This design was run with modified .lib files in place of the original ASAP7 PDK's. Gate delays, capacitances and power were changed (see the excerpt below), so these are not the results of the original ASAP7. The PDK's .lef, .gds and wire RC files are unchanged.

$ cat config.mk
export PLATFORM = asap7
export DESIGN_NAME = tc_alu_bist_ctrl
export DESIGN_NICKNAME = d
export VERILOG_FILES = /design/src/rtl/tc_alu_bist_ctrl.sv
export SDC_FILE = /design/constraint.sdc
export NUM_CORES = 1
export LEC_CHECK = 0
export BUFFER_PORTS_ARGS = -buffer_cell BUFx2_ASAP7_75t_R
export CAP_MARGIN = 20
export CORE_MARGIN = 1
export CORE_UTILIZATION = 45
export CORNER = TC
export CTS_BUF_LIST = BUFx4_ASAP7_75t_R BUFx8_ASAP7_75t_R
export DETAILED_ROUTE_END_ITERATION = 10
export PLACE_DENSITY = 0.67
export SLEW_MARGIN = 20
export SYNTH_ARGS = -nofsm -noshare
export SYNTH_HDL_FRONTEND = slang
export SYNTH_SLANG_ARGS = --single-unit
export TC_NLDM_LIB_FILES = /design/modified/asap7sc7p5t_AO_RVT_TT_nldm_211120.lib /design/modified/asap7sc7p5t_INVBUF_RVT_TT_nldm_220122.lib /design/modified/asap7sc7p5t_OA_RVT_TT_nldm_211120.lib /design/modified/asap7sc7p5t_SIMPLE_RVT_TT_nldm_211120.lib /design/modified/asap7sc7p5t_SEQ_RVT_TT_nldm_220123.lib
$ cat constraint.sdc
# times in ps, capacitances in fF
create_clock -name clk -period 855 [get_ports clk]
set_clock_uncertainty 20 [all_clocks]
set_input_delay 171 -clock clk [delete_from_list [all_inputs] [get_ports clk]]
set_output_delay 171 -clock clk [all_outputs]
set_load 1 [all_outputs]
$ cat src/rtl/tc_alu_bist_ctrl.sv
// tc_alu_bist_ctrl: LFSR-driven self-test of the TC add/multiply ALU, MISR signature.
// Define TC_BIST_SCAN_EN to build the seed/signature scan chain.
module tc_alu_bist_ctrl #(
  parameter int             W      = 8,
  parameter int             N_PAT  = 32,
  parameter logic [W-1:0]   POLY   = 8'h38,
  parameter logic [2*W-1:0] MPOLY  = 16'h6800,
  parameter logic [2*W-1:0] GOLDEN = 16'h0000
) (
  input  logic           clk,
  input  logic           rst_n,
  input  logic [W-1:0]   A,
  input  logic [W-1:0]   B,
  input  logic           sel,
  input  logic           START,
  input  logic [W-1:0]   SEED_A,
  input  logic [W-1:0]   SEED_B,
  input  logic           SI_EN,
  input  logic           SI,
  output logic           SO,
  output logic [2*W-1:0] Y,
  output logic [2*W-1:0] MISR_OUT,
  output logic           BUSY,
  output logic           DONE,
  output logic           PASS
);
  localparam int CW = $clog2(N_PAT + 1);

  typedef enum logic [1:0] {
    S_IDLE,
    S_RUN,
    S_DONE
  } state_t;

  state_t         state, state_nx;
  logic [W-1:0]   lfsr_a, lfsr_b;
  logic [W-1:0]   seed_a, seed_b;
  logic [2*W-1:0] y, misr, misr_nx, fold;
  logic [CW-1:0]  cnt, cnt_inc;
  logic           done_q, pass_q;
  logic           run, go, last, scan;

  function automatic logic [2*W-1:0] alu(
    input logic [W-1:0] a,
    input logic [W-1:0] b,
    input logic         s
  );
    logic [2*W-1:0] ax, bx;
    ax = {{W{1'b0}}, a};
    bx = {{W{1'b0}}, b};
    return s ? ax * bx : ax + bx;
  endfunction

  function automatic logic [W-1:0] lfsr_step(
    input logic [W-1:0] q
  );
    logic [W-1:0] n;
    n[W-1] = q[0];
    for (int i = 0; i < W-1; i++)
      n[i] = q[i+1] ^ (POLY[i] & q[0]);
    return n;
  endfunction

`ifdef TC_BIST_SCAN_EN
  logic shift;
  assign scan  = SI_EN;
  assign shift = !run && scan;
  assign SO    = misr[2*W-1];
`else
  logic unused_scan;
  assign unused_scan = SI ^ SI_EN;
  assign scan        = 1'b0;
  assign SO          = 1'b0;
`endif

  assign run     = (state == S_RUN);
  assign go      = !run && !scan && START;
  assign cnt_inc = cnt + 1'b1;
  assign last    = run && (cnt_inc == CW'(N_PAT));

  // all-zero seeds would lock the LFSRs up
  assign seed_a = (SEED_A == '0) ? W'(1) : SEED_A;
  assign seed_b = (SEED_B == '0) ? W'(1) : SEED_B;

  always_comb begin
    fold    = '0;
    misr_nx = '0;
    for (int i = 0; i < W; i++)
      fold[i] = y[2*i+1] ^ y[2*i];
    misr_nx[0] = misr[2*W-1] ^ fold[0];
    for (int i = 1; i < 2*W; i++)
      misr_nx[i] = misr[i-1] ^ fold[i]
                 ^ (MPOLY[i] & misr[2*W-1]);
  end

  always_comb begin
    state_nx = state;
    unique case (1'b1)
      go:      state_nx = S_RUN;
      last:    state_nx = S_DONE;
      default: ;
    endcase
  end

  always_ff @(posedge clk or negedge rst_n) begin
    if (!rst_n) state <= S_IDLE;
    else        state <= state_nx;
  end

  always_ff @(posedge clk or negedge rst_n) begin
    if (!rst_n) begin
      lfsr_a <= '0;
      lfsr_b <= '0;
      y      <= '0;
      misr   <= '0;
      cnt    <= '0;
      done_q <= 1'b0;
      pass_q <= 1'b0;
    end else begin
      unique case (1'b1)
        run: begin
          lfsr_a <= lfsr_step(lfsr_a);
          lfsr_b <= lfsr_step(lfsr_b);
          y      <= alu(lfsr_a, lfsr_b, lfsr_a[0]);
          misr   <= misr_nx;
          cnt    <= cnt_inc;
          if (last) begin
            done_q <= 1'b1;
            pass_q <= (misr_nx == GOLDEN);
          end
        end
        go: begin
          lfsr_a <= seed_a;
          lfsr_b <= seed_b;
          y      <= alu(seed_a, seed_b, seed_a[0]);
          misr   <= '0;
          cnt    <= '0;
          done_q <= 1'b0;
          pass_q <= 1'b0;
        end
`ifdef TC_BIST_SCAN_EN
        shift: begin
          lfsr_a <= {SI, lfsr_a[W-1:1]};
          lfsr_b <= {lfsr_a[0], lfsr_b[W-1:1]};
          misr   <= {misr[2*W-2:0], lfsr_b[0]};
          done_q <= 1'b0;
          pass_q <= 1'b0;
        end
`endif
        default: y <= alu(A, B, sel);
      endcase
    end
  end

  assign Y        = y;
  assign MISR_OUT = misr;
  assign BUSY     = run;
  assign DONE     = done_q;
  assign PASS     = pass_q;

endmodule

$ cat asap7_excerpts/config.mk
# Some lines of asap7/config.mk
# A value set with ?= is a default, which the design's own settings replace.
export DONT_USE_CELLS          = *x1p*_ASAP7* *xp*_ASAP7*
export DONT_USE_CELLS          += SDF* ICG*
export IO_PLACER_H             ?= M4
export IO_PLACER_V             ?= M5
export PLACE_DENSITY ?= 0.60
export MIN_ROUTING_LAYER       ?= M2
export MIN_CLK_ROUTING_LAYER   ?= M4
export MAX_ROUTING_LAYER       ?= M7
$ cat asap7_excerpts/tech.lef
# Some lines of asap7/lef/asap7_tech_1x_201209.lef
LAYER M1
  TYPE ROUTING ;
  DIRECTION VERTICAL ;
  PITCH 0.036 ;
  WIDTH 0.018 ;
END M1
LAYER M2
  TYPE ROUTING ;
  DIRECTION HORIZONTAL ;
  WIDTH 0.018 ;
  PITCH 0.045 0.036 ;
END M2
LAYER M3
  TYPE ROUTING ;
  DIRECTION VERTICAL ;
  PITCH 0.036 ;
  WIDTH 0.018 ;
END M3
LAYER M4
  TYPE ROUTING ;
  DIRECTION HORIZONTAL ;
  PITCH 0.048 ;
  WIDTH 0.024 ;
END M4
LAYER M5
  TYPE ROUTING ;
  DIRECTION VERTICAL ;
  PITCH 0.048 ;
  WIDTH 0.024 ;
END M5
LAYER M6
  TYPE ROUTING ;
  DIRECTION HORIZONTAL ;
  PITCH 0.064 ;
  WIDTH 0.032 ;
END M6
LAYER M7
  TYPE ROUTING ;
  DIRECTION VERTICAL ;
  PITCH 0.064 ;
  WIDTH 0.032 ;
  TYPE ROUTING ;
  DIRECTION VERTICAL ;
END M7
# Some lines of asap7/lef/asap7sc7p5t_28_R_1x_220121a.lef
SITE asap7sc7p5t
  CLASS CORE ;
  SIZE 0.054 BY 0.270 ;
END asap7sc7p5t
$ cat asap7_excerpts/setRC.tcl
# Some lines of asap7/setRC.tcl
# kohm/um and fF/um, for estimates until the routed wires are extracted.
set_layer_rc -layer M2 -resistance 4.62311E-02 -capacitance 1.84542E-01
set_layer_rc -layer M3 -resistance 3.63251E-02 -capacitance 1.53955E-01
set_layer_rc -layer M4 -resistance 2.03083E-02 -capacitance 1.89434E-01
set_layer_rc -layer M5 -resistance 1.93005E-02 -capacitance 1.71593E-01
set_layer_rc -layer M6 -resistance 1.18619E-02 -capacitance 1.76146E-01
set_layer_rc -layer M7 -resistance 1.25311E-02 -capacitance 1.47030E-01
set_wire_rc -signal -resistance 3.23151E-02 -capacitance 1.73323E-01
set_wire_rc -clock -resistance 5.13971E-02 -capacitance 1.44549E-01
$ cat asap7_excerpts/modified/cells.lib
/* modified .lib (not the original values) */
/* An excerpt, not the whole library; the values are the modified ones that the flow read. It holds,
   for a selection of cell families, the type with the most total area after synthesis of run 1. It
   also covers part of the worst setup path after synthesis of run 1. Some of that path's arcs have
   their delay table, with only the index points near the path's slews and loads. Where several
   tables fit an arc's edges, the slowest sets its delay; tables that set no delay on this path are
   left out. Further tables are examples, with their first few index points only. Units and nominal
   conditions, the same in each file, are given once. Everything else is left out. */
/* /design/modified/asap7sc7p5t_AO_RVT_TT_nldm_211120.lib (modified) */
library (asap7sc7p5t_AO_RVT_TT_nldm_211120) {
  delay_model : table_lookup;
  capacitive_load_unit (1,ff);
  leakage_power_unit : "1pW";
  time_unit : "1ps";
  voltage_unit : "1V";
  nom_voltage : 0.7;
  lu_table_template (delay_template_7x7_x1) {
    variable_1 : input_net_transition;
    variable_2 : total_output_net_capacitance;
  }
  cell (AO21x1_ASAP7_75t_R) {
    area : 0.08748;
    leakage_power () {
      value : 53.3865;
    }
    pin (Y) {
      direction : output;
      function : "(A1 * A2) + (B)";
    }
    pin (A1) {
      direction : input;
      capacitance : 0.550465;
    }
    pin (A2) {
      direction : input;
      capacitance : 0.56432;
    }
    pin (B) {
      direction : input;
      capacitance : 0.56503;
    }
  }
  cell (AO22x1_ASAP7_75t_R) {
    area : 0.13122;
    pin (Y) {
      direction : output;
      function : "(A1 * A2) + (B1 * B2)";
      timing () {
        related_pin : "A1";
        timing_sense : positive_unate;
        timing_type : combinational;
        when : "(A2 * !B1 * B2)";
        cell_rise (delay_template_7x7_x1) {
          index_1 ("40, 80, 160");
          index_2 ("0.72, 1.44");
          values ( \
            "27.416, 30.893", \
            "33.2107, 36.798", \
            "41.2804, 45.0789" \
          );
        }
      }
    }
    pin (A1) {
      direction : input;
      capacitance : 0.369553;
    }
    pin (A2) {
      direction : input;
      capacitance : 0.40449;
    }
    pin (B1) {
      direction : input;
      capacitance : 0.392963;
    }
    pin (B2) {
      direction : input;
      capacitance : 0.419208;
    }
  }
}
/* /design/modified/asap7sc7p5t_INVBUF_RVT_TT_nldm_220122.lib (modified) */
library (asap7sc7p5t_INVBUF_RVT_TT_nldm_211120) {
  lu_table_template (delay_template_7x7_x1) {
    variable_1 : input_net_transition;
    variable_2 : total_output_net_capacitance;
  }
  cell (BUFx2_ASAP7_75t_R) {
    area : 0.0729;
    leakage_power () {
      value : 87.3126;
    }
    pin (Y) {
      direction : output;
      function : "A";
      timing () {
        related_pin : "A";
        timing_sense : positive_unate;
        timing_type : combinational;
        cell_fall (delay_template_7x7_x1) {
          index_1 ("5, 10");
          index_2 ("2.88, 5.76, 11.52");
          values ( \
            "15.4927, 19.282, 26.2503", \
            "16.7218, 20.5114, 27.4801" \
          );
        }
      }
    }
    pin (A) {
      direction : input;
      capacitance : 0.59305;
    }
  }
  cell (INVx1_ASAP7_75t_R) {
    area : 0.04374;
    leakage_power () {
      value : 20.9751;
    }
    pin (Y) {
      direction : output;
      function : "!A";
      timing () {
        related_pin : "A";
        timing_sense : negative_unate;
        timing_type : combinational;
        cell_rise (delay_template_7x7_x1) {
          index_1 ("20, 40");
          index_2 ("0.72, 1.44");
          values ( \
            "14.2596, 18.7804", \
            "19.2986, 25.4593" \
          );
        }
      }
    }
    pin (A) {
      direction : input;
      capacitance : 0.52074;
    }
  }
}
/* /design/modified/asap7sc7p5t_OA_RVT_TT_nldm_211120.lib (modified) */
library (asap7sc7p5t_OA_RVT_TT_nldm_211120) {
  lu_table_template (delay_template_7x7_x1) {
    variable_1 : input_net_transition;
    variable_2 : total_output_net_capacitance;
  }
  cell (OA211x2_ASAP7_75t_R) {
    area : 0.11664;
    leakage_power () {
      value : 61.7939;
    }
    pin (Y) {
      direction : output;
      function : "(A1 * B * C) + (A2 * B * C)";
    }
    pin (A1) {
      direction : input;
      capacitance : 0.366069;
    }
    pin (A2) {
      direction : input;
      capacitance : 0.387681;
    }
    pin (B) {
      direction : input;
      capacitance : 0.295359;
    }
    pin (C) {
      direction : input;
      capacitance : 0.303341;
    }
  }
  cell (OA22x2_ASAP7_75t_R) {
    area : 0.1458;
    pin (Y) {
      direction : output;
      function : "(A1 * B1) + (A1 * B2) + (A2 * B1) + (A2 * B2)";
      timing () {
        related_pin : "B1";
        timing_sense : positive_unate;
        timing_type : combinational;
        when : "(A1 * !A2 * !B2)";
        cell_rise (delay_template_7x7_x1) {
          index_1 ("5, 10, 20");
          index_2 ("1.44, 2.88, 5.76");
          values ( \
            "19.2422, 22.4255, 27.9258", \
            "20.3379, 23.5124, 29.0347", \
            "22.4086, 25.5756, 31.0623" \
          );
        }
      }
    }
    pin (A1) {
      direction : input;
      capacitance : 0.410426;
    }
    pin (A2) {
      direction : input;
      capacitance : 0.439397;
    }
    pin (B1) {
      direction : input;
      capacitance : 0.375114;
    }
    pin (B2) {
      direction : input;
      capacitance : 0.415994;
    }
  }
}
/* /design/modified/asap7sc7p5t_SIMPLE_RVT_TT_nldm_211120.lib (modified) */
library (asap7sc7p5t_SIMPLE_RVT_TT_nldm_211120) {
  lu_table_template (delay_template_7x7_x1) {
    variable_1 : input_net_transition;
    variable_2 : total_output_net_capacitance;
  }
  power_lut_template (power_template_7x7_x1) {
    variable_1 : input_transition_time;
    variable_2 : total_output_net_capacitance;
  }
  cell (AND2x2_ASAP7_75t_R) {
    area : 0.08748;
    leakage_power () {
      value : 64.408;
    }
    pin (Y) {
      direction : output;
      function : "(A * B)";
      timing () {
        related_pin : "A";
        timing_sense : positive_unate;
        timing_type : combinational;
        cell_rise (delay_template_7x7_x1) {
          index_1 ("5, 10");
          index_2 ("1.44, 2.88");
          values ( \
            "20.9951, 24.8666", \
            "22.3038, 26.1636" \
          );
        }
      }
    }
    pin (A) {
      direction : input;
      capacitance : 0.473659;
    }
    pin (B) {
      direction : input;
      capacitance : 0.515796;
    }
  }
  cell (FAx1_ASAP7_75t_R) {
    area : 0.20412;
    leakage_power () {
      value : 167.629;
    }
    pin (CON) {
      direction : output;
      function : "(!A * !B) + (!A * !CI) + (!B * !CI)";
      timing () {
        related_pin : "B";
        timing_sense : negative_unate;
        timing_type : combinational;
        when : "(A * !CI)";
        cell_fall (delay_template_7x7_x1) {
          index_1 ("40, 80");
          index_2 ("0.72, 1.44");
          values ( \
            "29.0184, 34.4675", \
            "37.7734, 45.0876" \
          );
        }
      }
      internal_power () {
        related_pin : "CI";
        when : "(!A * B)";
        rise_power (power_template_7x7_x1) {
          index_1 ("5, 10");
          index_2 ("0.72, 1.44, 2.88");
          values ( \
            "0.248578, 0.249543, 0.250457", \
            "0.246819, 0.247669, 0.248794" \
          );
        }
      }
    }
    pin (SN) {
      direction : output;
      function : "(A * B * !CI) + (A * !B * CI) + (!A * B * CI) + (!A * !B * !CI)";
    }
    pin (A) {
      direction : input;
      capacitance : 1.71734;
    }
    pin (B) {
      direction : input;
      capacitance : 1.87691;
    }
    pin (CI) {
      direction : input;
      capacitance : 1.40479;
    }
  }
  cell (NAND2x1_ASAP7_75t_R) {
    area : 0.08748;
    leakage_power () {
      value : 33.7571;
    }
    pin (Y) {
      direction : output;
      function : "(!A) + (!B)";
      timing () {
        related_pin : "A";
        timing_sense : negative_unate;
        timing_type : combinational;
        cell_rise (delay_template_7x7_x1) {
          index_1 ("10, 20");
          index_2 ("2.88, 5.76, 11.52");
          values ( \
            "24.0536, 37.2442, 63.4976", \
            "28.2763, 41.4662, 67.7164" \
          );
        }
      }
    }
    pin (A) {
      direction : input;
      capacitance : 1.00999;
    }
    pin (B) {
      direction : input;
      capacitance : 1.01014;
    }
  }
  cell (NOR2x1_ASAP7_75t_R) {
    area : 0.08748;
    leakage_power () {
      value : 51.6996;
    }
    pin (Y) {
      direction : output;
      function : "(!A * !B)";
      timing () {
        related_pin : "B";
        timing_sense : negative_unate;
        timing_type : combinational;
        cell_fall (delay_template_7x7_x1) {
          index_1 ("40, 80");
          index_2 ("1.44, 2.88");
          values ( \
            "22.1191, 29.6109", \
            "29.3354, 39.668" \
          );
        }
      }
    }
    pin (A) {
      direction : input;
      capacitance : 1.06144;
    }
    pin (B) {
      direction : input;
      capacitance : 1.07821;
    }
  }
  cell (OR2x2_ASAP7_75t_R) {
    area : 0.08748;
    leakage_power () {
      value : 106.632;
    }
    pin (Y) {
      direction : output;
      function : "(A) + (B)";
      timing () {
        related_pin : "A";
        timing_sense : positive_unate;
        timing_type : combinational;
        cell_rise (delay_template_7x7_x1) {
          index_1 ("5, 10, 20");
          index_2 ("1.44, 2.88, 5.76");
          values ( \
            "11.9617, 14.1428, 18.0445", \
            "13.1022, 15.2936, 19.1972", \
            "15.2792, 17.4424, 21.3443" \
          );
        }
      }
    }
    pin (A) {
      direction : input;
      capacitance : 0.521919;
    }
    pin (B) {
      direction : input;
      capacitance : 0.536387;
    }
  }
  cell (TIEHIx1_ASAP7_75t_R) {
    area : 0.04374;
    leakage_power () {
      value : 0.482258;
    }
    pin (H) {
      direction : output;
      function : "1";
    }
  }
  cell (XNOR2x2_ASAP7_75t_R) {
    area : 0.16038;
    leakage_power () {
      value : 122.999;
    }
    pin (Y) {
      direction : output;
      function : "(A * B) + (!A * !B)";
      timing () {
        related_pin : "A";
        timing_sense : positive_unate;
        timing_type : combinational;
        when : "B";
        cell_fall (delay_template_7x7_x1) {
          index_1 ("5, 10, 20");
          index_2 ("1.44, 2.88, 5.76");
          values ( \
            "17.2098, 19.5361, 23.3239", \
            "18.0553, 20.3779, 24.1832", \
            "19.6694, 22.0135, 25.8246" \
          );
        }
      }
      internal_power () {
        related_pin : "B";
        when : "!A";
        rise_power (power_template_7x7_x1) {
          index_1 ("5, 10, 20");
          index_2 ("1.44, 2.88, 5.76");
          values ( \
            "0.494588, 0.502504, 0.510283", \
            "0.490589, 0.498177, 0.505672", \
            "0.484701, 0.492289, 0.50021" \
          );
        }
      }
    }
    pin (A) {
      direction : input;
      capacitance : 1.01156;
    }
    pin (B) {
      direction : input;
      capacitance : 0.977962;
    }
  }
}
/* /design/modified/asap7sc7p5t_SEQ_RVT_TT_nldm_220123.lib (modified) */
library (asap7sc7p5t_SEQ_RVT_TT_nldm_220123) {
  lu_table_template (delay_template_7x7) {
    variable_1 : input_net_transition;
    variable_2 : total_output_net_capacitance;
  }
  power_lut_template (passive_power_template_7x1) {
    variable_1 : input_transition_time;
  }
  cell (DFFASRHQNx1_ASAP7_75t_R) {
    area : 0.37908;
    leakage_power () {
      value : 141.392;
    }
    pin (QN) {
      direction : output;
      function : "IQN";
      timing () {
        related_pin : "CLK";
        timing_sense : non_unate;
        timing_type : rising_edge;
        cell_rise (delay_template_7x7) {
          index_1 ("5, 10, 20");
          index_2 ("0.72, 1.44, 2.88");
          values ( \
            "34.3616, 37.8366, 43.5511", \
            "35.5172, 38.9911, 44.7094", \
            "37.7653, 41.2508, 46.9629" \
          );
        }
      }
    }
    pin (CLK) {
      direction : input;
      capacitance : 0.444383;
      internal_power () {
        when : "(!D * !RESETN * !SETN * !QN)";
        rise_power (passive_power_template_7x1) {
          index_1 ("5, 10");
          values ( \
            "0.285705, 0.282596" \
          );
        }
      }
    }
    pin (D) {
      direction : input;
      capacitance : 0.539212;
    }
    pin (RESETN) {
      direction : input;
      capacitance : 0.710198;
    }
    pin (SETN) {
      direction : input;
      capacitance : 1.03627;
    }
    ff (IQN,IQNN) {
      clear : "!SETN";
      clocked_on : "CLK";
      next_state : "!D";
      preset : "!RESETN";
    }
  }
}
# results with the modified .lib
=== Word-level counts from Yosys, hierarchy flattened ===
Cells that the tools add are included.

* Register bits after elaboration: 58
* Latch bits: 0
* Bits in writable memories: 0
* ROM bits: 0
* Bits of input ports: 38
* Output and inout port bits: 36
* Logic and storage cells: 67
* Memories kept: 0

* $add $sub $neg: 4
* Multipliers: 3
* Div/mod/pow operators: 0
* Order comparisons: 0
* Eq/ne operators: 3
* Shifts and indexed selects: 0
* Mux-type cells: 15
* Bitwise logic cells: 25
* Reduce and logical (&&, ||, !) cells: 9

{| class="wikitable"
|+ Operator list
! kind !! number
|-
| $pmux 16 s2 || 2
|-
| $mul 8x8->16 || 3
|-
| $mux 16 || 3
|-
| $pmux 8 s2 || 2
|-
| $add 8x8->9 || 3
|-
| $xor 1x1->1 || 25
|-
| $logic_not 16->1 || 1
|-
| $logic_not 8->1 || 2
|-
| $mux 8 || 2
|-
| $pmux 6 s2 || 1
|-
| $add 6x1->6 const B || 1
|-
| $eq 6x6->1 const B || 1
|-
| $pmux 1 s2 || 2
|-
| $pmux 2 s2 || 1
|-
| $reduce_bool 2->1 || 2
|-
| $eq 2x1->1 const B || 1
|-
| $logic_and 1x1->1 || 2
|-
| $mux 1 || 2
|-
| $ne 2x1->1 const B || 1
|-
| $reduce_and 2->1 || 1
|-
| $logic_not 1->1 || 1
|}

=== Longest topological paths before layout ===
Gate-level depths: netlist of run 1.

* Depth in word-level cells: 5
* Depth in mapped cells: 24
* Depth with buffers taken out: 22

=== Worst setup path before layout of run 1 ===
OpenSTA, ideal clock, no wires.

* Path type: input to register
* Start: input port B[2]
* End: register y[14] (netlist: Y[14])
* Library setup time: 5.8 ps
* Arrival: 842.1 ps
* Required time: 829.2 ps
* Slack: -12.8 ps
* Stages on the path: 21
* Cell sequence: BUFx2 > NAND2x1 > NOR2x1 > FAx1 > XNOR2x2 > FAx1 > FAx1 > INVx1 > FAx1 > FAx1 > AO22x1 > OA22x2 > INVx1 > FAx1 > MAJx2 > AO21x1 > OAI21x1 > MAJx2 > MAJx2 > XNOR2x2 > AO222x2

* Longest elaborated chain between the ends: 3

{| class="wikitable"
|+ RTL lines
! element !! line !! text
|-
| start, declared || 13 || <nowiki>input logic [W-1:0] B,</nowiki>
|-
| $mul 8x8->16 || 51 || <nowiki>return s ? ax * bx : ax + bx;</nowiki>
|-
| $mux 16 || 51 ||
|-
| $pmux 16 s2 || 120 || <nowiki>unique case (1'b1)</nowiki>
|-
| end signal, assigned || 124 || <nowiki>y <= alu(lfsr_a, lfsr_b, lfsr_a[0]);</nowiki>
|-
| end signal, assigned || 135 || <nowiki>y <= alu(seed_a, seed_b, seed_a[0]);</nowiki>
|-
| end signal, assigned || 150 || <nowiki>default: y <= alu(A, B, sel);</nowiki>
|-
| end, declared || 38 || <nowiki>logic [2*W-1:0] y, misr, misr_nx, fold;</nowiki>
|}

Every way passes these cells.
A chain may end at the register's enable or synchronous reset.

=== Worst setup path in the final report of run 1 ===
Ends and elaborated chain as after synthesis.

=== Use of the excerpt's cells after synthesis of run 1 ===
{| class="wikitable"
|+ Instances and area
! library cell !! number !! total area (um2)
|-
| FAx1 || 125 || 25.515
|-
| DFFASRHQNx1 || 58 || 21.987
|-
| XNOR2x2 || 112 || 17.963
|-
| AND2x2 || 114 || 9.973
|-
| INVx1 || 221 || 9.667
|-
| NOR2x1 || 70 || 6.124
|-
| NAND2x1 || 61 || 5.336
|-
| BUFx2 || 68 || 4.957
|-
| OA211x2 || 35 || 4.082
|-
| OR2x2 || 44 || 3.849
|-
| AO21x1 || 33 || 2.887
|-
| AO22x1 || 7 || 0.919
|-
| OA22x2 || 4 || 0.583
|-
| TIEHIx1 || 1 || 0.044
|-
| other types (26) || 227 || 28.271
|-
| all cells || 1,180 || 142.155
|}

=== Slew, load and delay along the worst setup path after synthesis of run 1 ===
OpenSTA, ideal clock, no wires.

* Path type: input to register
* Arrival at the input port: 171.0 ps

{| class="wikitable"
|+ Arc by arc
! library cell !! timing arc !! transitions !! input slew (ps) !! fanout !! load (fF) !! arc delay (ps) !! output arrival (ps)
|-
| BUFx2 || A -> Y || fall -> fall || 0.0 || 9 || 6.44 || 18.9 || 189.9
|-
| NAND2x1 || A -> Y || fall -> rise || 18.6 || 5 || 4.53 || 35.3 || 225.1
|-
| NOR2x1 || B -> Y || rise -> fall || 54.0 || 1 || 1.88 || 27.2 || 252.4
|-
| FAx1 || B -> SN || fall -> rise || 28.8 || 2 || 1.50 || 60.5 || 312.9
|-
| XNOR2x2 || B -> Y || rise -> fall || 61.6 || 1 || 1.40 || 28.9 || 341.8
|-
| FAx1 || CI -> SN || fall -> rise || 7.9 || 1 || 1.88 || 62.0 || 403.7
|-
| FAx1 || B -> CON || rise -> fall || 71.7 || 1 || 0.52 || 34.0 || 437.8
|-
| INVx1 || A -> Y || fall -> rise || 36.9 || 1 || 1.40 || 24.1 || 461.9
|-
| FAx1 || CI -> CON || rise -> fall || 27.4 || 1 || 1.40 || 28.2 || 490.0
|-
| FAx1 || CI -> CON || fall -> rise || 47.8 || 3 || 2.18 || 48.7 || 538.7
|-
| AO22x1 || A1 -> Y || rise -> rise || 69.7 || 2 || 0.78 || 32.0 || 570.7
|-
| OA22x2 || B1 -> Y || rise -> rise || 14.6 || 1 || 0.52 || 19.3 || 590.0
|-
| INVx1 || A -> Y || rise -> fall || 8.9 || 1 || 1.40 || 11.9 || 601.9
|-
| FAx1 || CI -> CON || fall -> rise || 14.5 || 4 || 3.12 || 45.1 || 647.0
|-
| MAJx2 || B -> Y || rise -> rise || 82.1 || 1 || 0.55 || 45.3 || 692.3
|-
| AO21x1 || A1 -> Y || rise -> rise || 12.6 || 1 || 0.94 || 18.5 || 710.8
|-
| OAI21x1 || B -> Y || rise -> fall || 12.2 || 2 || 1.91 || 12.0 || 722.8
|-
| MAJx2 || C -> Y || fall -> fall || 23.5 || 1 || 0.90 || 34.6 || 757.4
|-
| MAJx2 || C -> Y || fall -> fall || 12.4 || 1 || 1.01 || 31.5 || 788.9
|-
| XNOR2x2 || A -> Y || fall -> fall || 13.4 || 1 || 0.53 || 17.1 || 806.0
|-
| AO222x2 || C2 -> Y || fall -> fall || 5.7 || 1 || 0.54 || 36.1 || 842.1
|}

* Arrival: 842.1 ps
* Required time: 829.2 ps
* Slack: -12.8 ps

# results with the modified .lib
==> impl_metrics.csv, run 1 <==
group,metric,value,unit
clocking,cts_tree,"done",
cells_and_area,layout_common_cells,"INVx1, FAx1, AND2x2, XNOR2x2",
floorplanning,die_x,19.77,µm
clocking,ctsHoldBuffers,0,
floorplanning,core,310.8,µm²
setup_path,reg2reg_to,"Y[14]",
clocking,path_clk_slew,16,ps
floorplanning,start_util,45.73,%
logic_synthesis,async_flop_share,100.0,%
setup_path,critPathArrivalTime,846,ps
place,preCtsSetupSlack,-20.90,ps
setup_path,reg2regPathDepth,17,
cells_and_area,utilization,49.62,%
clocking,cts_buffer_depth,2,
setup_path,crit_end,"Y[14]",
detailed_routing,finalWirelength,2.803,mm
floorplanning,core.rowCount,65,
detailed_routing,ant_nets,0,
cells_and_area,drive_gt1_share,41.36,%
setup_path,cp.required,874,ps
logic_synthesis,synth_top_cell_by_area,"FAx1",
detailed_routing,via_count,9715,
place,portBuffers,70,
setup_path,r2r_setup_slack,128,ps
setup_path,setup.worst_path.class,"input port to flip-flop",
cells_and_area,syn_to_final_growth,8.513,%
outcome,status,"finished, final reports clean",
logic_synthesis,ys_ff_latch,58,
logic_synthesis,syn_area,142.2,µm²
clocking,cts_root_buf,"BUFx4",
clocking,numCtsBuffers,9,
detailed_routing,wirelength_m2,1.051,mm
logic_synthesis,yosysWarnings,1,
logic_synthesis,synthFlopType,"DFFASRHQNx1",
logic_synthesis,avgSynthCellArea,0.1205,µm²
setup_path,setup.worst_path.start,"B[2]",
sta,min_period_over_period,96.75,%
detailed_routing,wl_m4,246,µm
clocking,insertion_delay,45,ps
detailed_routing,drtIter0Drc,287,
detailed_routing,drtPass1Iterations,4,
clocking,cts_setup_buffers,0,
cells_and_area,multi_input_area,105.3,µm²
grt,grt_pass1_wl,4.602,mm
setup_path,cp-end-kind,"flip-flop",
sta,tightest_slew,203.2,ps
logic_synthesis,synthTopCellsByArea,"FAx1, DFFASRHQNx1, XNOR2x2, AND2x2, INVx1",
cells_and_area,ff_latch_area,21.99,µm²
grt,overflow,0,
sta,fmax,1209,MHz
sta,final_hold_viol_count,0,
place,place_hpwl,2.318,mm
logic_synthesis,synthesis.instances,1180,
clocking,cts_num_sinks,58,
grt,track_usage,9.026,%
floorplanning,fp.dieH,19.77,µm
sta,post-route-min-period,827.2,ps
sta,fin_ws,27.77,ps
detailed_routing,dr_wl_m3,1.464,mm
detailed_routing,vias_per_cell,6.813,
setup_path,critPathMaxFanout,6,
grt,grt_pass1_vias,9425,
hold_path,min_path_type,"flip-flop to flip-flop",
grt,grt_max_degree,59,
sta,relSlewSlack,36.51,%
logic_synthesis,synthDistinctLibCells,40,
floorplanning,dieArea,391.0,µm²
sta,setup_viol,0,
floorplanning,pin_count,74,
logic_synthesis,synth_top_area_share,17.95,%
sta,report.final.slew_viol_count,0,
cells_and_area,nFillCells,1707,
cells_and_area,layout_commonest_cell,"INVx1",
clocking,h-tree-depth,3,
setup_path,r2r_start,"lfsr_b[7]",
logic_synthesis,ys_seq_area_share,15.47,%
flow_run,maxCapViolCount,0,
cells_and_area,antenna_cells,0,
setup_path,start_kind,"input port",
sta,rsz0062_at_grt,"no",
cells_and_area,fin_nets,1454,
clocking,post_cts_resized,0,
detailed_routing,drc,0,
place,gp_congestion,0.5853,
detailed_routing,wire_per_inst,1.966,µm
==> critical path, stage by stage <==
cell     delay (ps)
BUFx2            18
BUFx6f           17
NAND2x2          22
NOR2x1           22
FAx1             65
XNOR2x2          31
FAx1             71
FAx1             42
INVx1            24
FAx1             39
FAx1             36
AO22x1           34
OA22x2           22
INVx1            15
FAx1             26
BUFx3            21
AO21x1           19
AO21x1           21
OAI21x1           9
MAJx2            31
MAJx2            27
XNOR2x2          23
AO222x2          37
==> sequential cells by signal, summed over array words and instances, names as in the netlist <==
signal	count
lfsr_b	8
PASS	1
cnt	6
lfsr_a	8
state	2
DONE	1
Y	16
MISR_OUT	16
==> worst min path at each step <==
stage,to,from,cells after the start
2_1_floorplan,DONE,DONE,1
3_5_place_dp,DONE,DONE,1
6_report,DONE,DONE,1
4_1_cts,DONE,DONE,1
3_3_place_gp,DONE,DONE,1
5_1_grt,DONE,DONE,1
==> area by class of cell <==
class / instances / area share (%)
Timing Repair Buffer: 111 / 5.747
Inverter: 224 / 6.418
Sequential cell: 58 / 14.25
Tap cell: 130 / 2.457
Tie cell: 59 / 1.673
Clock inverter: 7 / 0.5955
Clock buffer: 9 / 0.5955
Multi-Input combinational cell: 828 / 68.26
==> stage by stage <==
stage	cell area [µm²]	cells	hold WS, ps	setup TNS [ps]
after floorplan	144.7	1237	15.94	0
after global placement	152.4	1410	17.26	-6.308
after detailed placement	152.4	1410	17.12	-20.90
after CTS	154.3	1426	16.75	0
after global routing	154.3	1426	17.42	0
final	154.3	1426	16.39	0
==> cell families (layout without fill, tap and decap cells) <==
| family | count (synthesis) | after routing | share of synthesized area [%] |
|---|---|---|---|
| AO/OA/AOI/OAI | 176 | 176 | 14.72 |
| XOR/XNOR | 152 | 152 | 17.15 |
| adder cells (fa/ha/maj) | 153 | 153 | 20.53 |
| buffers and inverters | 292 | 351 | 10.44 |
| flip-flops | 58 | 58 | 15.47 |
| other | 2 | 59 | 0.06154 |
| AND/OR/NAND/NOR | 347 | 347 | 21.63 |
==> Yosys cell counts (all sizes together) (7+ instances only) <==
| library cell | instances |
|---|---|
| AO221 | 10 |
| XNOR2 | 112 |
| OAI21 | 22 |
| AND4 | 8 |
| FA | 125 |
| OA211 | 35 |
| XOR2 | 40 |
| NAND2 | 61 |
| BUF | 68 |
| INV | 224 |
| AO222 | 7 |
| OA21 | 12 |
| DFFASRHQN | 58 |
| OR2 | 44 |
| MAJ | 28 |
| AND3 | 15 |
| OR3 | 24 |
| NOR2 | 70 |
| AO32 | 12 |
| AO22 | 7 |
| AOI21 | 20 |
| AND2 | 114 |
| AO21 | 35 |
==> metal layers <==
metal / track usage [%] / vias to the layer above / part of all wire [%]
M7: 0 / - / 0
M6: 0 / 0 / 0
M5: 1.028 / 0 / 1.4
M4: 1.527 / 47 / 8.8
M3: 19.48 / 497 / 52
M2: 21.51 / 5592 / 37
M1: - / 3579 / -
Power of run 1 is left out: the tool's default activity adds up to more than one toggle a clock period on the data nets, which glitch-free logic cannot reach.
==> run 2, diff against run 1 <==
--- a/config.mk
+++ b/config.mk
@@ -13,6 +13,7 @@
 export CTS_BUF_LIST = BUFx4_ASAP7_75t_R BUFx8_ASAP7_75t_R
 export DETAILED_ROUTE_END_ITERATION = 10
 export PLACE_DENSITY = 0.67
+export REMOVE_ABC_BUFFERS = 1
 export SLEW_MARGIN = 20
 export SYNTH_ARGS = -nofsm -noshare
 export SYNTH_HDL_FRONTEND = slang
# results with the modified .lib
==> run 2 against run 1 <==
Die area unchanged. Final area shrank 0.38%. Core utilization fell by 0.19 points. Sequential share of layout area increased by 0.054 points. Flip-flop and latch count unchanged. Final cell count is 0.14% lower. First-iteration DRC count is 1.4% higher. Largest cell class unchanged.
==> impl_metrics.csv, run 2 (synthesis gave the netlist of run 1 again) <==
group,metric,value,unit
grt,busiest_layer,"M2",
floorplanning,die_x,19.77,µm
sta,tightest_slew,192.7,ps
setup_path,cp.required,874,ps
setup_path,setup.worst_path.class,"input port to flip-flop",
floorplanning,fp.dieH,19.77,µm
detailed_routing,drtPass1Iterations,4,
grt,use_m2,21.82,%
setup_path,reg2regPathDepth,17,
setup_path,start_kind,"input port",
detailed_routing,wirelength_m2,1.048,mm
place,gp_congestion,0.5920,
place,portBuffers,70,
sta,report.final.slew_viol_count,0,
cells_and_area,fin_cells,1424,
detailed_routing,ant_nets,0,
detailed_routing,vias_per_cell,6.900,
clocking,cts_buffer_depth,2,
clocking,h-tree-depth,3,
detailed_routing,drtIter0Drc,291,
detailed_routing,finalWirelength,2.789,mm
setup_path,setup.worst_path.start,"B[3]",
cells_and_area,syn_to_final_growth,8.102,%
clocking,path_clk_slew,15,ps
flow_run,maxCapViolCount,0,
setup_path,critPathArrivalTime,847,ps
floorplanning,core.rowCount,65,
clocking,cts_root_buf,"BUFx4",
setup_path,r2r_start,"lfsr_b[7]",
outcome,status,"finished, final reports clean",
setup_path,cp-end-kind,"flip-flop",
clocking,ctsHoldBuffers,0,
detailed_routing,dr_wl_m3,1.437,mm
grt,grt_pass1_vias,9299,
grt,grt_util_m3,18.87,%
detailed_routing,wire_per_inst,1.959,µm
clocking,insertion_delay,45,ps
clocking,numCtsBuffers,9,
detailed_routing,drc,0,
clocking,cts_num_sinks,58,
hold_path,min_path_type,"flip-flop to flip-flop",
hold_path,worstHoldStart,"DONE",
sta,rsz0062_at_grt,"no",
place,place_hpwl,2.227,mm
sta,fmax,1208,MHz
setup_path,critPathMaxFanout,8,
floorplanning,dieArea,391.0,µm²
grt,globalRoutem4Util,1.798,%
grt,track_usage,8.928,%
grt,grt_pass1_wl,4.556,mm
cells_and_area,drive_gt1_share,41.11,%
cells_and_area,fin_nets,1452,
detailed_routing,wl_m4,279,µm
cells_and_area,antenna_cells,0,
cells_and_area,layout_common_cells,"INVx1, FAx1, AND2x2, XNOR2x2",
clocking,post_cts_resized,0,
floorplanning,pin_count,74,
hold_path,worst_hold_path.num_cells,1,
place,post-place-cells,1408,
sta,min_period_over_period,96.81,%
floorplanning,start_util,45.73,%
sta,final_hold_viol_count,0,
place,post_dp_cell_area,152.0,µm²
cells_and_area,layout_commonest_cell,"INVx1",
grt,overflow,0,
sta,setup_viol,0,
sta,post-route-min-period,827.7,ps
clocking,cts_tree,"done",
cells_and_area,fin_area,153.7,µm²
floorplanning,core,310.8,µm²
sta,relSlewSlack,39.79,%
clocking,cts_setup_buffers,0,
sta,final.setup.tns,0,ps
detailed_routing,via_count,9825,
grt,grt_max_degree,59,
-- run 2: worst max-delay path: stages --
cell	delay (ps)
BUFx2	20
NAND2x1	30
NOR2x1	27
FAx1	63
XNOR2x2	30
FAx1	67
FAx1	40
INVx1	24
FAx1	36
FAx1	43
AO22x1	36
OA22x2	23
INVx1	14
FAx1	29
MAJx2	43
AO21x1	23
OAI21x1	9
MAJx2	31
MAJx2	27
XNOR2x2	22
AO222x2	37
-- run 2: final cells by class --
| type | instances | area (µm²) |
|---|---|---|
| Multi-Input combinational cell | 828 | 105.2 |
| Clock buffer | 11 | 1.268 |
| Clock inverter | 5 | 0.3937 |
| Fill cell | 1676 | 157.2 |
| Tie cell | 59 | 2.581 |
| Tap cell | 130 | 3.791 |
| Timing Repair Buffer | 109 | 8.515 |
| Sequential cell | 58 | 21.99 |
| Inverter | 224 | 9.900 |
-- run 2: through the flow --
stage / setup slack, ps / utilization (%) / hold slack (ps)
after floorplan: -1.842 / - / 15.94
after global placement: -15.93 / 48.90 / 17.91
after detailed placement: -17.51 / 48.90 / 18.79
after CTS: 25.58 / 49.44 / 18.58
after global routing: 2.971 / 49.44 / 20.19
final: 27.30 / 49.44 / 17.47
-- run 2: layer usage --
layer | vias to the layer above | part of all wire [%]
M5 | 0 | 0.82
M2 | 5715 | 38
M4 | 29 | 10
M6 | 0 | 0
M3 | 505 | 52
M7 | - | 0
M1 | 3576 | -
-- run 2: final timing paths --
kind	to	slack [ps]
max reg2reg	Y[14]	119
max in group asynchronous	Y[3]	630
min in group asynchronous	DONE	146
max	Y[14]	27
min	DONE	17
min reg2reg	DONE	17
Power of run 2 is left out for the same reason.
